===== config.mk =====
export PLATFORM = asap7
export DESIGN_NAME = if_id_hazard_flat
export DESIGN_NICKNAME = d
export VERILOG_FILES = /design/src/rtl/if_id_hazard_pkg.sv /design/src/rtl/if_id_hazard_if.sv /design/src/rtl/if_id_hazard_sat_counter.sv /design/src/rtl/if_id_hazard.sv /design/src/flat_wrapper.sv
export SDC_FILE = /design/constraint.sdc
export NUM_CORES = 1
export LEC_CHECK = 0
export BUFFER_PORTS_ARGS = -buffer_cell BUFx2_ASAP7_75t_R
export CAP_MARGIN = 20
export CORE_MARGIN = 2
export CORE_UTILIZATION = 25
export CORNER = BC
export CTS_CLUSTER_DIAMETER = 25
export DETAILED_ROUTE_END_ITERATION = 16
export GPL_ROUTABILITY_DRIVEN = 0
export GPL_TIMING_DRIVEN = 0
export PLACE_DENSITY = 0.51
export RECOVER_POWER = 25
export SETUP_SLACK_MARGIN = 40.0
export SLEW_MARGIN = 25
export SYNTH_ARGS = -nofsm -noshare
export SYNTH_HDL_FRONTEND = slang
export SYNTH_HIERARCHICAL = 1
export SYNTH_MINIMUM_KEEP_SIZE = 0
export SYNTH_SLANG_ARGS = --single-unit

===== constraint.sdc =====
# times in ps, capacitances in fF
create_clock -name clk -period 270 [get_ports clk]
set_input_delay 13.5 -clock clk [delete_from_list [all_inputs] [get_ports clk]]
set_output_delay 13.5 -clock clk [all_outputs]
set_load 5 [all_outputs]

===== src/rtl/if_id_hazard_pkg.sv =====
// Shared MIPS pipeline constants for the IF/ID stage.
//   NOP_WORD          : sll $0,$0,0, loaded on flush or bubble
//   RS/RT/RD_MSB/LSB  : register-specifier bit positions in an R/I-type word
//   REG_ZERO          : register $zero, never written, never a hazard source
//   upd_sel_e         : which IF/ID update path wins this cycle
package mips_pkg;

    localparam logic [31:0] NOP_WORD = 32'h0000_0000;

    localparam int unsigned RS_MSB = 25;
    localparam int unsigned RS_LSB = 21;
    localparam int unsigned RT_MSB = 20;
    localparam int unsigned RT_LSB = 16;
    localparam int unsigned RD_MSB = 15;
    localparam int unsigned RD_LSB = 11;

    localparam logic [4:0] REG_ZERO = 5'd0;

    typedef enum logic [1:0] {
        UPD_LOAD  = 2'd0,   // normal advance
        UPD_WAIT  = 2'd1,   // instruction memory not ready
        UPD_STALL = 2'd2,   // load-use hold
        UPD_FLUSH = 2'd3    // branch taken, discard wrong path
    } upd_sel_e;

endpackage


===== src/rtl/if_id_hazard_if.sv =====
// IF/ID hazard bus.
//   master : fetch/EX side, drives PC_Plus4, Instruction, Imem_Ready,
//            Branch_Taken, Mem_Rd1, Rt1 and observes the rest
//   slave  : the if_id_hazard block
interface if_id_hazard_if #(
    parameter int unsigned CNT_W = 16
);
    logic [31:0]      PC_Plus4;
    logic [31:0]      Instruction;
    logic             Imem_Ready;
    logic             Branch_Taken;
    logic             Mem_Rd1;
    logic [4:0]       Rt1;
    logic [31:0]      Instr_ID;
    logic [31:0]      PC_ID;
    logic             Valid_ID;
    logic [4:0]       Rs;
    logic [4:0]       Rt;
    logic [4:0]       Rd;
    logic             PC_Write;
    logic             Bubble;
    logic [CNT_W-1:0] Stall_Count;
    logic [CNT_W-1:0] Flush_Count;

    modport master (
        output PC_Plus4, Instruction, Imem_Ready, Branch_Taken, Mem_Rd1, Rt1,
        input  Instr_ID, PC_ID, Valid_ID, Rs, Rt, Rd, PC_Write, Bubble,
               Stall_Count, Flush_Count
    );

    modport slave (
        input  PC_Plus4, Instruction, Imem_Ready, Branch_Taken, Mem_Rd1, Rt1,
        output Instr_ID, PC_ID, Valid_ID, Rs, Rt, Rd, PC_Write, Bubble,
               Stall_Count, Flush_Count
    );
endinterface


===== src/rtl/if_id_hazard_sat_counter.sv =====
// Saturating up-counter for pipeline performance statistics.
//   clk   : rising-edge clock
//   rst_n : asynchronous active-low reset, clears count
//   inc   : add one this cycle (ignored once at all-ones)
//   count : current value
module sat_counter #(
    parameter int unsigned CNT_W = 16
) (
    input  logic             clk,
    input  logic             rst_n,
    input  logic             inc,
    output logic [CNT_W-1:0] count
);

    logic [CNT_W-1:0] count_q;
    logic [CNT_W-1:0] count_d;

    always_comb begin
        count_d = count_q;
        if (inc && (count_q != '1)) begin
            count_d = count_q + CNT_W'(1);
        end
    end

    always_ff @(posedge clk or negedge rst_n) begin
        if (!rst_n) begin
            count_q <= '0;
        end else begin
            count_q <= count_d;
        end
    end

    assign count = count_q;

endmodule


===== src/rtl/if_id_hazard.sv =====
// IF/ID pipeline register with load-use hazard detection.
//   clk   : pipeline clock, rising edge
//   rst_n : asynchronous active-low reset
//   bus   : slave side of if_id_hazard_if; fetch inputs, EX load info,
//           registered ID instruction/PC, decoded Rs/Rt/Rd, PC_Write,
//           Bubble and saturating stall/flush counters
module if_id_hazard #(
    parameter int unsigned CNT_W    = 16,
    parameter logic [31:0] NOP_WORD = mips_pkg::NOP_WORD
) (
    input  logic          clk,
    input  logic          rst_n,
    if_id_hazard_if.slave bus
);
    import mips_pkg::*;

    logic [31:0] instr_q, instr_d;
    logic [31:0] pc_q,    pc_d;
    logic        valid_q, valid_d;
    logic        hazard;
    upd_sel_e    upd_sel;

    // Rs/Rt are taken from the registered word, so a NOP (invalid) slot
    // is additionally masked by valid_q.
    assign hazard = valid_q && bus.Mem_Rd1 && (bus.Rt1 != REG_ZERO) &&
                    ((bus.Rt1 == instr_q[RS_MSB:RS_LSB]) ||
                     (bus.Rt1 == instr_q[RT_MSB:RT_LSB]));

    always_comb begin
        upd_sel = UPD_LOAD;
        if (bus.Branch_Taken) begin
            upd_sel = UPD_FLUSH;
        end else if (hazard) begin
            upd_sel = UPD_STALL;
        end else if (!bus.Imem_Ready) begin
            upd_sel = UPD_WAIT;
        end
    end

    always_comb begin
        instr_d = instr_q;
        pc_d    = pc_q;
        valid_d = valid_q;
        case (upd_sel)
            UPD_FLUSH: begin
                instr_d = NOP_WORD;
                pc_d    = bus.PC_Plus4;
                valid_d = 1'b0;
            end
            UPD_STALL: ;
            UPD_WAIT: begin
                instr_d = NOP_WORD;
                valid_d = 1'b0;
            end
            default: begin
                instr_d = bus.Instruction;
                pc_d    = bus.PC_Plus4;
                valid_d = 1'b1;
            end
        endcase
    end

    always_ff @(posedge clk or negedge rst_n) begin
        if (!rst_n) begin
            instr_q <= NOP_WORD;
            pc_q    <= '0;
            valid_q <= 1'b0;
        end else begin
            instr_q <= instr_d;
            pc_q    <= pc_d;
            valid_q <= valid_d;
        end
    end

    sat_counter #(.CNT_W(CNT_W)) u_stall_cnt (
        .clk   (clk),
        .rst_n (rst_n),
        .inc   (upd_sel == UPD_STALL),
        .count (bus.Stall_Count)
    );

    sat_counter #(.CNT_W(CNT_W)) u_flush_cnt (
        .clk   (clk),
        .rst_n (rst_n),
        .inc   (upd_sel == UPD_FLUSH),
        .count (bus.Flush_Count)
    );

    assign bus.Instr_ID = instr_q;
    assign bus.PC_ID    = pc_q;
    assign bus.Valid_ID = valid_q;
    assign bus.Rs       = instr_q[RS_MSB:RS_LSB];
    assign bus.Rt       = instr_q[RT_MSB:RT_LSB];
    assign bus.Rd       = instr_q[RD_MSB:RD_LSB];
    assign bus.Bubble   = hazard && !bus.Branch_Taken;
    assign bus.PC_Write = bus.Branch_Taken || (!hazard && bus.Imem_Ready);

endmodule


===== src/flat_wrapper.sv =====
// flat-port wrapper written by rule: the top's interface ports become plain ports
module if_id_hazard_flat import mips_pkg::*;
#(
    parameter int unsigned CNT_W    = 16,
    parameter logic [31:0] NOP_WORD = mips_pkg::NOP_WORD
)
  (clk, rst_n, bus_PC_Plus4, bus_Instruction, bus_Imem_Ready, bus_Branch_Taken, bus_Mem_Rd1, bus_Rt1, bus_Instr_ID, bus_PC_ID, bus_Valid_ID, bus_Rs, bus_Rt, bus_Rd, bus_PC_Write, bus_Bubble, bus_Stall_Count, bus_Flush_Count);
  if_id_hazard_if #(.CNT_W(CNT_W)) bus_i ();
  input  logic clk;
  input  logic rst_n;
  input wire logic [$bits(bus_i.PC_Plus4)-1:0] bus_PC_Plus4;
  input wire logic [$bits(bus_i.Instruction)-1:0] bus_Instruction;
  input wire logic [$bits(bus_i.Imem_Ready)-1:0] bus_Imem_Ready;
  input wire logic [$bits(bus_i.Branch_Taken)-1:0] bus_Branch_Taken;
  input wire logic [$bits(bus_i.Mem_Rd1)-1:0] bus_Mem_Rd1;
  input wire logic [$bits(bus_i.Rt1)-1:0] bus_Rt1;
  output wire logic [$bits(bus_i.Instr_ID)-1:0] bus_Instr_ID;
  output wire logic [$bits(bus_i.PC_ID)-1:0] bus_PC_ID;
  output wire logic [$bits(bus_i.Valid_ID)-1:0] bus_Valid_ID;
  output wire logic [$bits(bus_i.Rs)-1:0] bus_Rs;
  output wire logic [$bits(bus_i.Rt)-1:0] bus_Rt;
  output wire logic [$bits(bus_i.Rd)-1:0] bus_Rd;
  output wire logic [$bits(bus_i.PC_Write)-1:0] bus_PC_Write;
  output wire logic [$bits(bus_i.Bubble)-1:0] bus_Bubble;
  output wire logic [$bits(bus_i.Stall_Count)-1:0] bus_Stall_Count;
  output wire logic [$bits(bus_i.Flush_Count)-1:0] bus_Flush_Count;
  assign bus_i.PC_Plus4 = bus_PC_Plus4;
  assign bus_i.Instruction = bus_Instruction;
  assign bus_i.Imem_Ready = bus_Imem_Ready;
  assign bus_i.Branch_Taken = bus_Branch_Taken;
  assign bus_i.Mem_Rd1 = bus_Mem_Rd1;
  assign bus_i.Rt1 = bus_Rt1;
  assign bus_Instr_ID = bus_i.Instr_ID;
  assign bus_PC_ID = bus_i.PC_ID;
  assign bus_Valid_ID = bus_i.Valid_ID;
  assign bus_Rs = bus_i.Rs;
  assign bus_Rt = bus_i.Rt;
  assign bus_Rd = bus_i.Rd;
  assign bus_PC_Write = bus_i.PC_Write;
  assign bus_Bubble = bus_i.Bubble;
  assign bus_Stall_Count = bus_i.Stall_Count;
  assign bus_Flush_Count = bus_i.Flush_Count;
  if_id_hazard #(.CNT_W(CNT_W), .NOP_WORD(NOP_WORD)) u_core (.clk(clk), .rst_n(rst_n), .bus(bus_i));
endmodule

After elaboration in Yosys (flattened, before gate mapping)
Index checks and enable logic that the tools add are counted.
{ "classes": {"addsub": 2, "eq_ne": 7, "mux": 5, "reduce_logical": 14} }
{ "ops": {"columns": ["cell", "count"], "rows": [
  ["32-bit one-hot mux with 2 select lines", 1],
  ["16-bit by 1-bit adder with 16-bit output (second input constant)", 2],
  ["16-bit inequality test (second input constant)", 2],
  ["5-bit == test", 2],
  ["1-bit logical AND", 7],
  ["5-bit nonzero test", 1],
  ["2-bit == test (second input constant)", 2],
  ["2-bit 2-to-1 mux", 2],
  ["2-bit OR reduction", 2],
  ["2-bit by 1-bit == test with 1-bit output (second input constant)", 1],
  ["1-bit logical NOT", 2],
  ["1-bit logical OR", 2],
  ["1-bit one-hot mux with 2 select lines", 1],
  ["1-bit 2-to-1 mux", 1]
]} }
{ "word_totals": {"register_bits": 97, "input_bits": 74, "out_inout_bits": 114, "wordCells": 33} }

Depth between registers and ports, before layout
Gate-level depths: netlist of the first run.
{ "depth": {"ltp_word": 8, "ltp_mapped": 11, "depth_no_buf": 8} }

Modules after synthesis
Netlist of the first run, hierarchy kept.
{ "by_module_without_submodules": {"columns": ["module", "instances", "cells_each", "area_each_um2", "seq_area_each_um2"], "rows": [
  ["if_id_hazard", 1, 319, 47.283, 24.640],
  ["sat_counter", 2, 80, 12.174, 6.065]
]} }

Least setup slack after synthesis of the first run
Ideal clock, no wire load.
{ "synth_timing": {"path_kind": "reg2reg", "startpoint": "reg u_core.instr_q[25], in the netlist u_core/bus.Instr_ID[25]", "endpoint": "reg u_core.u_stall_cnt.count_q[5], in the netlist u_core/u_stall_cnt/count[5]", "setup_time_ps": 14.7, "arrival_time_ps": 275.6, "t_required_ps": 255.3, "path_slack_ps": -20.3, "stages_incl_launch_ff": 11, "path_buffers": 2, "synth_period_minus_slack_ps": 290.3, "path_cell_list": "DFFASRHQNx1 XNOR2x2 OR5x1 AO21x2 INVx2 BUFx6f BUFx6f INVx1 OR4x1 OR4x1 XNOR2x2"} }
{ "synth_via": {"elab_chain_len": 7} }
{ "synth_lines": {"columns": ["item", "line", "text"], "rows": [
  ["start, declared", "if_id_hazard.sv:17", "logic [31:0] instr_q, instr_d;"],
  ["start signal, assigned", "if_id_hazard.sv:69", "instr_q <= instr_d;"],
  ["5-bit == test", "if_id_hazard.sv:26", "((bus.Rt1 == instr_q[RS_MSB:RS_LSB]) ||"],
  ["1-bit logical OR", "if_id_hazard.sv:26", null],
  ["1-bit logical AND", "if_id_hazard.sv:25", "assign hazard = valid_q && bus.Mem_Rd1 && (bus.Rt1 != REG_ZERO) &&"],
  ["2-bit 2-to-1 mux", "if_id_hazard.sv:33", "end else if (hazard) begin"],
  ["2-bit 2-to-1 mux", "if_id_hazard.sv:31", "if (bus.Branch_Taken) begin"],
  ["2-bit == test", "if_id_hazard.sv:78", ".inc (upd_sel == UPD_STALL),"],
  ["1-bit logical AND", "if_id_hazard_sat_counter.sv:20", "if (inc && (count_q != '1)) begin"],
  ["end signal, assigned", "if_id_hazard_sat_counter.sv:29", "count_q <= count_d;"],
  ["end, declared", "if_id_hazard_sat_counter.sv:15", "logic [CNT_W-1:0] count_q;"]
]} }
No other way between the ends.
A chain may end at the register's enable or synchronous reset.

Final worst setup path of the first run
{ "layout_timing": {"startpoint": "reg u_core.instr_q[17], in the netlist u_core/bus.Instr_ID[17]", "endpoint": "reg u_core.u_stall_cnt.count_q[5], in the netlist u_core/u_stall_cnt/count[5]"} }
{ "layout_via": {"elab_chain_len": 7} }
{ "layout_lines": {"columns": ["item", "line", "text"], "rows": [
  ["5-bit == test", "if_id_hazard.sv:27", "(bus.Rt1 == instr_q[RT_MSB:RT_LSB]));"],
  ["1-bit logical OR", "if_id_hazard.sv:26", null],
  ["1-bit logical AND", "if_id_hazard.sv:25", null],
  ["2-bit 2-to-1 mux", "if_id_hazard.sv:33", null],
  ["2-bit 2-to-1 mux", "if_id_hazard.sv:31", null],
  ["2-bit == test", "if_id_hazard.sv:78", null],
  ["1-bit logical AND", "if_id_hazard_sat_counter.sv:20", null]
]} }
No other way between the ends.

==> results of run 1 <==
## cell families (layout without fill, tap and decap cells)
| group | after synthesis | in the layout |
|---|---|---|
| simple gates | 124 | 124 |
| other cells | 3 | 97 |
| xor+xnor | 28 | 28 |
| buf+inv | 141 | 532 |
| compound gates | 86 | 86 |
| flops | 97 | 97 |
## per-layer routing
layer,wire [um],vias to the layer above,GRT usage
M2,783,3247,0.120
M7,0,-,0
M4,264,91,0.0360
M1,-,2369,-
M3,930,350,0.108
M5,92,0,0.0170
M6,0,0,0
## where the power goes
| part | internal, mW | switching [mW] | total, mW |
|---|---|---|---|
| Sequential | 0.466 | 0.0514 | 0.517 |
| Combinational | 0.221 | 0.254 | 0.475 |
| Clock | 0.131 | 0.182 | 0.313 |
## layout by cell type (no fill, tap or decap), types with 16 or more instances in the layout
cell type and instances:
DFFASRHQNx1 97, OR4x1 16, BUFx2 385, AND3x1 33, AO21x1 37, INVx1 99, OAI22x1 32, TIEHIx1 97
OR3x1 18, XNOR2x2 20, NAND2x1 35
## worst max-delay path by stage
| stage | to | start | cells past startpoint | slack (ps) |
|---|---|---|---|---|
| floorplan | u_core/u_stall_cnt/count[5] | u_core/bus.Instr_ID[17] | 10 | -6 |
| global placement | u_core/u_stall_cnt/count[5] | u_core/bus.Instr_ID[23] | 10 | -23 |
| detailed placement | u_core/u_stall_cnt/count[5] | u_core/bus.Instr_ID[25] | 10 | -23 |
| CTS | u_core/u_stall_cnt/count[5] | u_core/bus.Instr_ID[23] | 10 | -8 |
| global route | u_core/u_stall_cnt/count[4] | u_core/bus.Instr_ID[17] | 10 | -10 |
| finish | u_core/u_stall_cnt/count[5] | u_core/bus.Instr_ID[17] | 10 | -2 |
## through the flow
step	total power, mW	hold slack, ps
after detailed placement	0.950	18.7
after global routing	1.35	0.550
after CTS	1.32	0.0434
after floorplan	0.813	-3.40
after global placement	0.946	30.8
final	1.31	4.66
## flip-flops by register name (all words and copies together) (netlist names)
signal	count
u_core/bus.PC_ID	32
u_core/bus.Instr_ID	32
u_core/u_stall_cnt/count	16
u_core/bus.Valid_ID	1
u_core/u_flush_cnt/count	16
## repair_timing
action	4_1_cts	5_1_grt
hold buffers	166	1
cloned	0	2
setup endpoints to repair	18	70
hold endpoints to repair	115	1
pin swaps	8	9
setup buffers	13	4
resized for setup	13	13
## worst reg2reg max path, stage delays in order, from the launching register on
cell and delay (ps):
DFFASRHQNx1 47, XNOR2x2 27, OR5x1 36, AO21x2 27, INVx2 10, BUFx6f 14, BUFx12f 13, INVx4 5
OR4x1 32, OR4x1 29, XNOR2x2 21
## synthesized netlist by cell type, types with 5 or more instances
cell type / count / area (um^2)
INVx1: 100 / 4.37
DFFASRHQNx1: 97 / 36.8
AO21x1: 37 / 3.24
NAND2x1: 35 / 3.06
AND3x1: 33 / 2.89
OAI22x1: 32 / 4.67
BUFx2: 28 / 2.04
XNOR2x2: 20 / 3.21
OR3x1: 18 / 1.57
OR4x1: 16 / 1.63
OA21x2: 8 / 0.816
XNOR2x1: 8 / 1.40
NOR3x1: 6 / 0.962
OAI21x1: 6 / 0.700
NOR2x1: 5 / 0.437
OR5x1: 5 / 0.583
## final cells by class
class / count / area, um^2
Fill cell: 1400 / 172
Tap cell: 124 / 3.62
Inverter: 101 / 4.48
Multi-Input combinational cell: 238 / 26.3
Clock inverter: 2 / 0.146
Tie cell: 97 / 4.24
Timing Repair Buffer: 375 / 28.9
Clock buffer: 14 / 1.49
Buffer: 40 / 4.29
Sequential cell: 97 / 36.8
==> results.json, run 1 <==
{
  "final_cells": 1088,
  "dpl_cell_area_um2": 93.9,
  "nets": 1033,
  "skew_ps": 3.78,
  "critPathLaunchType": "flop",
  "clock_latency_ps": 50,
  "antennaDiodeCount": 0,
  "power.leakage_nw": 58.7,
  "worstSetupPathType": "flop to flop",
  "drtPass1Iterations": 3,
  "synth-xor-area-share": 0.0643,
  "core-area_um2": 282,
  "path_delay_family": "simple AND/OR/NAND/NOR gates",
  "wire_per_inst_um": 1.90,
  "setup_ws_ps": -2.22,
  "max_slew.worst_pin.slew_ps": 156,
  "finalCritPeriodShare": 1.01,
  "cp_slowest_cell": "DFFASRHQNx1",
  "hold_class": "input port to flop",
  "failed_checks": "negative setup slack",
  "numPortBuffers": 187,
  "synthSimpleGateAreaFrac": 0.165,
  "synth_fa_ha_area_frac": 0,
  "drive_gt1_frac": 0.485,
  "syn_area_per_cell_um2": 0.150,
  "vias_per_cell": 5.57,
  "clkTransAtPathRegs_ps": 20,
  "syn_area_um2": 71.6,
  "final_max_slew_viol_count": 0,
  "rows": 62,
  "drt_iter0_drc": 123,
  "holdPathEnd": "u_core/bus.PC_ID[0]",
  "ys_seq_elements": 97,
  "synth_cell_types": 27,
  "dp_hpwl_mm": 1.53,
  "start_util": 0.254,
  "async_reset_ff_frac": 1.00,
  "holdPathStages": 5,
  "cp-end-kind": "flop",
  "areaGrowthSynthToFinish_pct": 53.8,
  "slew_headroom": 0.512,
  "crit_chain": "XNOR2x2 > OR5x1 > AO21x2 > INVx2 > BUFx6f > BUFx12f > INVx4 > OR4x1 > OR4x1 > XNOR2x2",
  "ys_seq_area_frac": 0.513,
  "tns_ps": -4.28,
  "cts_tree": "built",
  "status": "complete, but fails checks",
  "die_x_um": 20.9,
  "crit_path_max_fanout": 5,
  "utilization": 0.391,
  "die-area_um2": 438,
  "timing.fmax_mhz": 3670,
  "root_buffer": "BUFx4",
  "ys_warn_count": 35,
  "hp-start": "bus_PC_Plus4[0]",
  "setup_viol": 4,
  "post-place-ws_ps": -23.3,
  "drc_errors": 0,
  "powerDensity_nw_per_um2": 11800,
  "wirelength_mm": 2.07,
  "arrival_ps": 309,
  "peakVddDrop_mv": 3.20,
  "via_count": 6057,
  "grt_max_degree": 42,
  "dp.cells": 886,
  "overflow": 0,
  "cp_data_required_time_ps": 307,
  "grt_pass1_wl_mm": 3.17,
  "first_global_vias": 5875,
  "die_h_um": 20.9,
  "clock_path_buffers": 2,
  "synth_compound_area_frac": 0.136,
  "synth_comb_area_leader": "simple AND/OR/NAND/NOR gates",
  "ios": 188,
  "cts_buffers": 9,
  "grt.total_usage": 0.0570,
  "synthFlopType": "DFFASRHQNx1",
  "ant_nets": 0,
  "report.final.hold_viol_count": 0,
  "period_needed_ps": 272,
  "worst_r2r_endpoint": "u_core/u_stall_cnt/count[5]",
  "ctsHtreeMaxLevel": 3,
  "synthCells": 479,
  "ff2ff_setup_slack_ps": -2,
  "drv_cap": 0,
  "clkSinkCount": 97,
  "path_buf_inv": 4,
  "final_area_um2": 110,
  "rr_startpoint": "u_core/bus.Instr_ID[17]",
  "reg2regPathDepth": 10,
  "max_stage_delay_ps": 47,
  "rsz0062_at_grt": "yes"
}
(Power assumes the default switching activity.)
==> run 2: changes to the inputs <==
BUFFER_PORTS_ARGS = not set   (was -buffer_cell BUFx2_ASAP7_75t_R)
DONT_BUFFER_PORTS = 1   (was not set)
PLACE_DENSITY = 0.44   (was 0.51)
clock period = 345 ps   (was 270 ps; I/O delays follow)
==> run 2 against run 1 <==
Effect of this change: the flow now finishes without violations; critical path type unchanged; critical endpoint is now u_core/u_stall_cnt/count[10]; cell count fell by 15%; clock skew rose by 0.88 ps; non-clock buffer count fell by 162; utilization down 4.8 points.
==> results.json, run 2 (same netlist as run 1, synthesis figures left out) <==
{
  "wirelength_mm": 2.01,
  "critPathLaunchType": "flop",
  "hp-start": "bus_PC_Plus4[11]",
  "power_mw": 0.955,
  "max_stage_delay_ps": 48,
  "crit_chain": "XNOR2x2 > OR5x1 > AO21x2 > INVx2 > BUFx6f > BUFx12f > INVx1 > OR3x1 > BUFx6f > OR4x1 > XNOR2x1",
  "finalCritPeriodShare": 0.852,
  "ant_nets": 0,
  "wl_m2_um": 736,
  "drv_cap": 0,
  "ff2ff_setup_slack_ps": 51,
  "vias_per_cell": 5.91,
  "timing.fmax_mhz": 3400,
  "first_global_vias": 5102,
  "crit_path_max_fanout": 13,
  "nets": 871,
  "startpoint": "u_core/bus.Instr_ID[18]",
  "holdPathEnd": "u_core/bus.PC_ID[11]",
  "ctsHtreeMaxLevel": 3,
  "areaGrowthSynthToFinish_pct": 34.9,
  "fill_cells": 1413,
  "via_count": 5472,
  "power.leakage_nw": 47.6,
  "start_util": 0.254,
  "path_delay_family": "simple AND/OR/NAND/NOR gates",
  "tns_ps": 0,
  "cp_data_required_time_ps": 381,
  "drtPass1Iterations": 4,
  "drc_errors": 0,
  "ios": 188,
  "cp-end-kind": "flop",
  "route.m3.wl_um": 913,
  "grt_max_degree": 75,
  "final_max_slew_viol_count": 0,
  "cts_tree": "built",
  "period_needed_ps": 294,
  "wl_m4_um": 245,
  "dp_hpwl_mm": 1.44,
  "hold_class": "input port to flop",
  "die_h_um": 20.9,
  "overflow": 0,
  "die_x_um": 20.9,
  "antennaDiodeCount": 0,
  "root_buffer": "BUFx4",
  "critPathMostFrequentCell": "BUFx6f",
  "clkTransAtPathRegs_ps": 22,
  "slew_headroom": 0.0540,
  "worstSetupPathType": "flop to flop",
  "setup_viol": 0,
  "powerDensity_nw_per_um2": 9880,
  "skew_ps": 4.66,
  "cts_buffers": 9,
  "holdWs_ps": 3.87,
  "arrival_ps": 330,
  "core-area_um2": 282,
  "rr_startpoint": "u_core/bus.Instr_ID[18]",
  "clkSinkCount": 97,
  "grt.total_usage": 0.0536,
  "clock_path_buffers": 2,
  "rsz0062_at_grt": "no",
  "final_cell_mix": "BUFx2 (240), INVx1 (100), DFFASRHQNx1 (97), TIEHIx1 (97), AO21x1 (37)",
  "worst_r2r_endpoint": "u_core/u_stall_cnt/count[10]",
  "peakVddDrop_mv": 2.25,
  "reg2regPathDepth": 11,
  "report.final.hold_viol_count": 0,
  "max_slew.worst_pin.slew_ps": 303,
  "cp_slowest_cell": "DFFASRHQNx1",
  "numPortBuffers": 0,
  "final_common_cell": "BUFx2",
  "wire_per_inst_um": 2.17,
  "path_buf_inv": 5,
  "grt_pass1_wl_mm": 2.91,
  "die-area_um2": 438,
  "clock_latency_ps": 51,
  "drt_iter0_drc": 132,
  "drive_gt1_frac": 0.379,
  "rows": 62,
  "status": "completed",
  "holdPathStages": 5
}
run 2: cell types whose count changed in the layout (fill, tap and decap cells not counted):
| cell | previous run | this run |
|---|---|---|
| BUFx2 | 385 | 240 |
| BUFx3 | 10 | 3 |
| BUFx6f | 10 | 3 |
| BUFx12f | 10 | 5 |
| BUFx4f | 3 | 4 |
| BUFx8 | 2 | 1 |
| INVx1 | 99 | 100 |
| INVx5 | 0 | 1 |
| NOR3x1 | 5 | 6 |
| NOR3x2 | 1 | 0 |
run 2: worst max-delay path by stage:
| stage | to | slack, ps | cells past startpoint |
|---|---|---|---|
| after floorplan | u_core/u_stall_cnt/count[5] | 55 | 10 |
| after global placement | u_core/u_stall_cnt/count[5] | 32 | 10 |
| after detailed placement | u_core/u_stall_cnt/count[5] | 32 | 10 |
| after CTS | u_core/u_stall_cnt/count[5] | 43 | 10 |
| after global routing | u_core/u_stall_cnt/count[10] | 40 | 11 |
| final | u_core/u_stall_cnt/count[10] | 51 | 11 |
run 2: through the flow:
stage,util,setup WS [ps],instance area [um^2],cells
floorplan,-,54.7,75.7,573
global placement,0.281,32.3,79.4,697
detailed placement,0.281,32.3,79.4,697
CTS,0.326,43.4,92.0,861
global route,0.343,40.0,96.6,926
finish,0.343,50.9,96.6,926
run 2: final cells by class:
type                    instances  area, um^2  area share
multi-input cells             238        26.2       0.271
clock buffers                  12        1.24      0.0128
well taps                     124        3.62      0.0374
plain buffers                  40        4.26      0.0441
clock inverters                 4       0.335     0.00347
flip-flops and latches         97        36.8       0.381
inverters                     101        4.43      0.0459
tie cells                      97        4.24      0.0439
repair buffers                213        15.6       0.161
run 2: worst min-delay path, cell delays in order:
cell and delay, ps:
BUFx2 11, NAND2x1 7, BUFx2 13, OAI22x1 6
BUFx2 13
run 2: per-layer routing:
metal,up-vias,share of wire,track usage
M5,2,0.055,0.0208
M6,0,0,0
M1,2046,-,-
M2,2969,0.37,0.106
M4,111,0.12,0.0356
M7,-,0,0
M3,344,0.46,0.102
run 2: timing repair:
item / in CTS / in global routing
setup endpoints to repair: 9 / 4
setup buffers: 3 / 0
pin swaps: 2 / 0
hold endpoints to repair: 166 / 27
cloned: 0 / 0
hold buffers: 145 / 65
run 2: power by group:
part | internal [mW] | switching (mW)
Clock | 0.0903 | 0.148
Sequential | 0.365 | 0.0399
Combinational | 0.126 | 0.185
Total | 0.581 | 0.374
==> run 3: changes to the inputs <==
CELL_PAD_IN_SITES_DETAIL_PLACEMENT = 1   (was not set)
CELL_PAD_IN_SITES_GLOBAL_PLACEMENT = 2   (was not set)
CTS_BUF_LIST = BUFx8_ASAP7_75t_R   (was not set)
PLACE_DENSITY = 0.59   (was 0.44)
==> run 3 against run 2 <==
Effect of this change: the run now ends with max-slew violations unresolved; wire length increased by 3.9%; worst setup slack improved by 3.5 ps; combinational power decreased by 2%; clock power increased by 37%; utilization shrank 0.57 points; cell area fell by 1.7%; die area stayed put; largest cell class unchanged.
==> results.json, run 3 (same netlist as run 1, synthesis figures left out) <==
{
  "wirelength_mm": 2.08,
  "ant_nets": 0,
  "die_h_um": 20.9,
  "arrival_ps": 322,
  "die_x_um": 20.9,
  "path_buf_inv": 4,
  "skew_ps": 5.02,
  "report.final.hold_viol_count": 0,
  "slew_headroom": -0.0662,
  "areaGrowthSynthToFinish_pct": 32.6,
  "period_needed_ps": 291,
  "cp_data_required_time_ps": 377,
  "dp_hpwl_mm": 1.50,
  "route.m3.wl_um": 975,
  "ctsHtreeMaxLevel": 3,
  "power.leakage_nw": 46.3,
  "setup_viol": 0,
  "rsz0062_at_grt": "no",
  "crit_chain": "XNOR2x2 > OR5x1 > AO21x2 > INVx2 > BUFx6f > BUFx12f > INVx1 > OR4x1 > OR4x1 > XNOR2x2",
  "hold_class": "input port to flop",
  "wire_per_inst_um": 2.36,
  "overflow": 0,
  "clock_path_buffers": 2,
  "status": "complete, but fails checks",
  "holdWs_ps": 1.65,
  "cts_buffers": 9,
  "antennaDiodeCount": 0,
  "nets": 828,
  "max_slew.worst_pin.slew_ps": 341,
  "finalCritPeriodShare": 0.842,
  "clkTransAtPathRegs_ps": 20,
  "ios": 188,
  "final_max_slew_viol_count": 34,
  "drc_errors": 0,
  "via_count": 5300,
  "powerDensity_nw_per_um2": 10900,
  "cp_slowest_cell": "DFFASRHQNx1",
  "peakVddDrop_mv": 2.07,
  "start_util": 0.254,
  "drv_cap": 0,
  "cts_tree": "built",
  "core-area_um2": 282,
  "final_cell_mix": "BUFx2 (195), INVx1 (100), DFFASRHQNx1 (97), TIEHIx1 (97), AO21x1 (37)",
  "crit_path_max_fanout": 13,
  "final_common_cell": "BUFx2",
  "wl_m2_um": 736,
  "drt_iter0_drc": 86,
  "numPortBuffers": 0,
  "path_delay_family": "simple AND/OR/NAND/NOR gates",
  "grt_max_degree": 88,
  "vias_per_cell": 6.00,
  "drive_gt1_frac": 0.344,
  "timing.fmax_mhz": 3440,
  "clkSinkCount": 97,
  "wl_m4_um": 234,
  "first_global_vias": 5278,
  "ff2ff_setup_slack_ps": 54,
  "cp-end-kind": "flop",
  "grt_pass1_wl_mm": 3.12,
  "grt.total_usage": 0.0570,
  "max_stage_delay_ps": 47,
  "worstSetupPathType": "flop to flop",
  "root_buffer": "BUFx8",
  "drtPass1Iterations": 3,
  "rows": 62,
  "critPathLaunchType": "flop",
  "tns_ps": 0,
  "failed_checks": "max-slew violations",
  "die-area_um2": 438,
  "clock_latency_ps": 45
}
run 3: cell count changes in the layout (fill, tap and decap cells not counted), sizes merged:
cell / change
INV: -1
BUF: -45
CKINVDC: +3
run 3: timing repair:
| item | 4_1_cts | 5_1_grt |
|---|---|---|
| pin swaps | 2 | 0 |
| hold endpoints to repair | 164 | 11 |
| hold buffers | 145 | 22 |
| setup endpoints to repair | 5 | 3 |
| setup buffers | 3 | 0 |
run 3: cell type report:
type,instances,area [um^2]
clock buffers,10,1.75
inverters,101,4.43
clock inverters,6,1.36
repair buffers,170,12.4
multi-input cells,238,26.2
fillers,1586,187
flip-flops and latches,97,36.8
plain buffers,40,4.26
well taps,124,3.62
tie cells,97,4.24
run 3: stage by stage:
step | instance area (um^2) | cells | setup WS (ps) | util | total power [mW]
2_1_floorplan | 75.7 | 573 | 54.7 | - | 0.636
3_3_place_gp | 79.4 | 697 | 34.3 | 0.281 | 0.661
3_5_place_dp | 79.4 | 697 | 33.0 | 0.281 | 0.664
4_1_cts | 93.4 | 861 | 46.3 | 0.331 | 1.05
5_1_grt | 95.0 | 883 | 43.3 | 0.337 | 1.08
6_report | 95.0 | 883 | 54.4 | 0.337 | 1.04
run 3: final timing paths:
path	startpoint	end	cells past startpoint
min reg2reg	u_core/bus.PC_ID[1]	u_core/bus.PC_ID[1]	1
max	u_core/bus.Instr_ID[25]	u_core/u_stall_cnt/count[5]	10
min in group asynchronous	rst_n	u_core/u_stall_cnt/count[7]	3
max in group asynchronous	rst_n	u_core/u_stall_cnt/count[2]	4
max reg2reg	u_core/bus.Instr_ID[25]	u_core/u_stall_cnt/count[5]	10
min	bus_Branch_Taken	u_core/u_flush_cnt/count[8]	4
run 3: worst register-to-register path, delay by kind of cell (launching register included):
family / cells / stage delay, ps
AO/OA/AOI/OAI: 1 / 22
XOR/XNOR: 2 / 49
buffers and inverters: 4 / 59
flip-flops: 1 / 47
AND/OR/NAND/NOR: 3 / 102
run 3: power by group:
| part | leakage [nW] | switching (mW) | internal [mW] |
|---|---|---|---|
| combinational | 33.4 | 0.184 | 0.119 |
| clock | 2.11 | 0.179 | 0.149 |
| sequential | 10.9 | 0.0397 | 0.367 |
run 3: metal layers:
layer	up-vias	GRT usage
M1	1960	-
M2	2921	0.112
M3	308	0.112
M4	109	0.0307
M5	2	0.0250
M6	0	0
M7	-	0
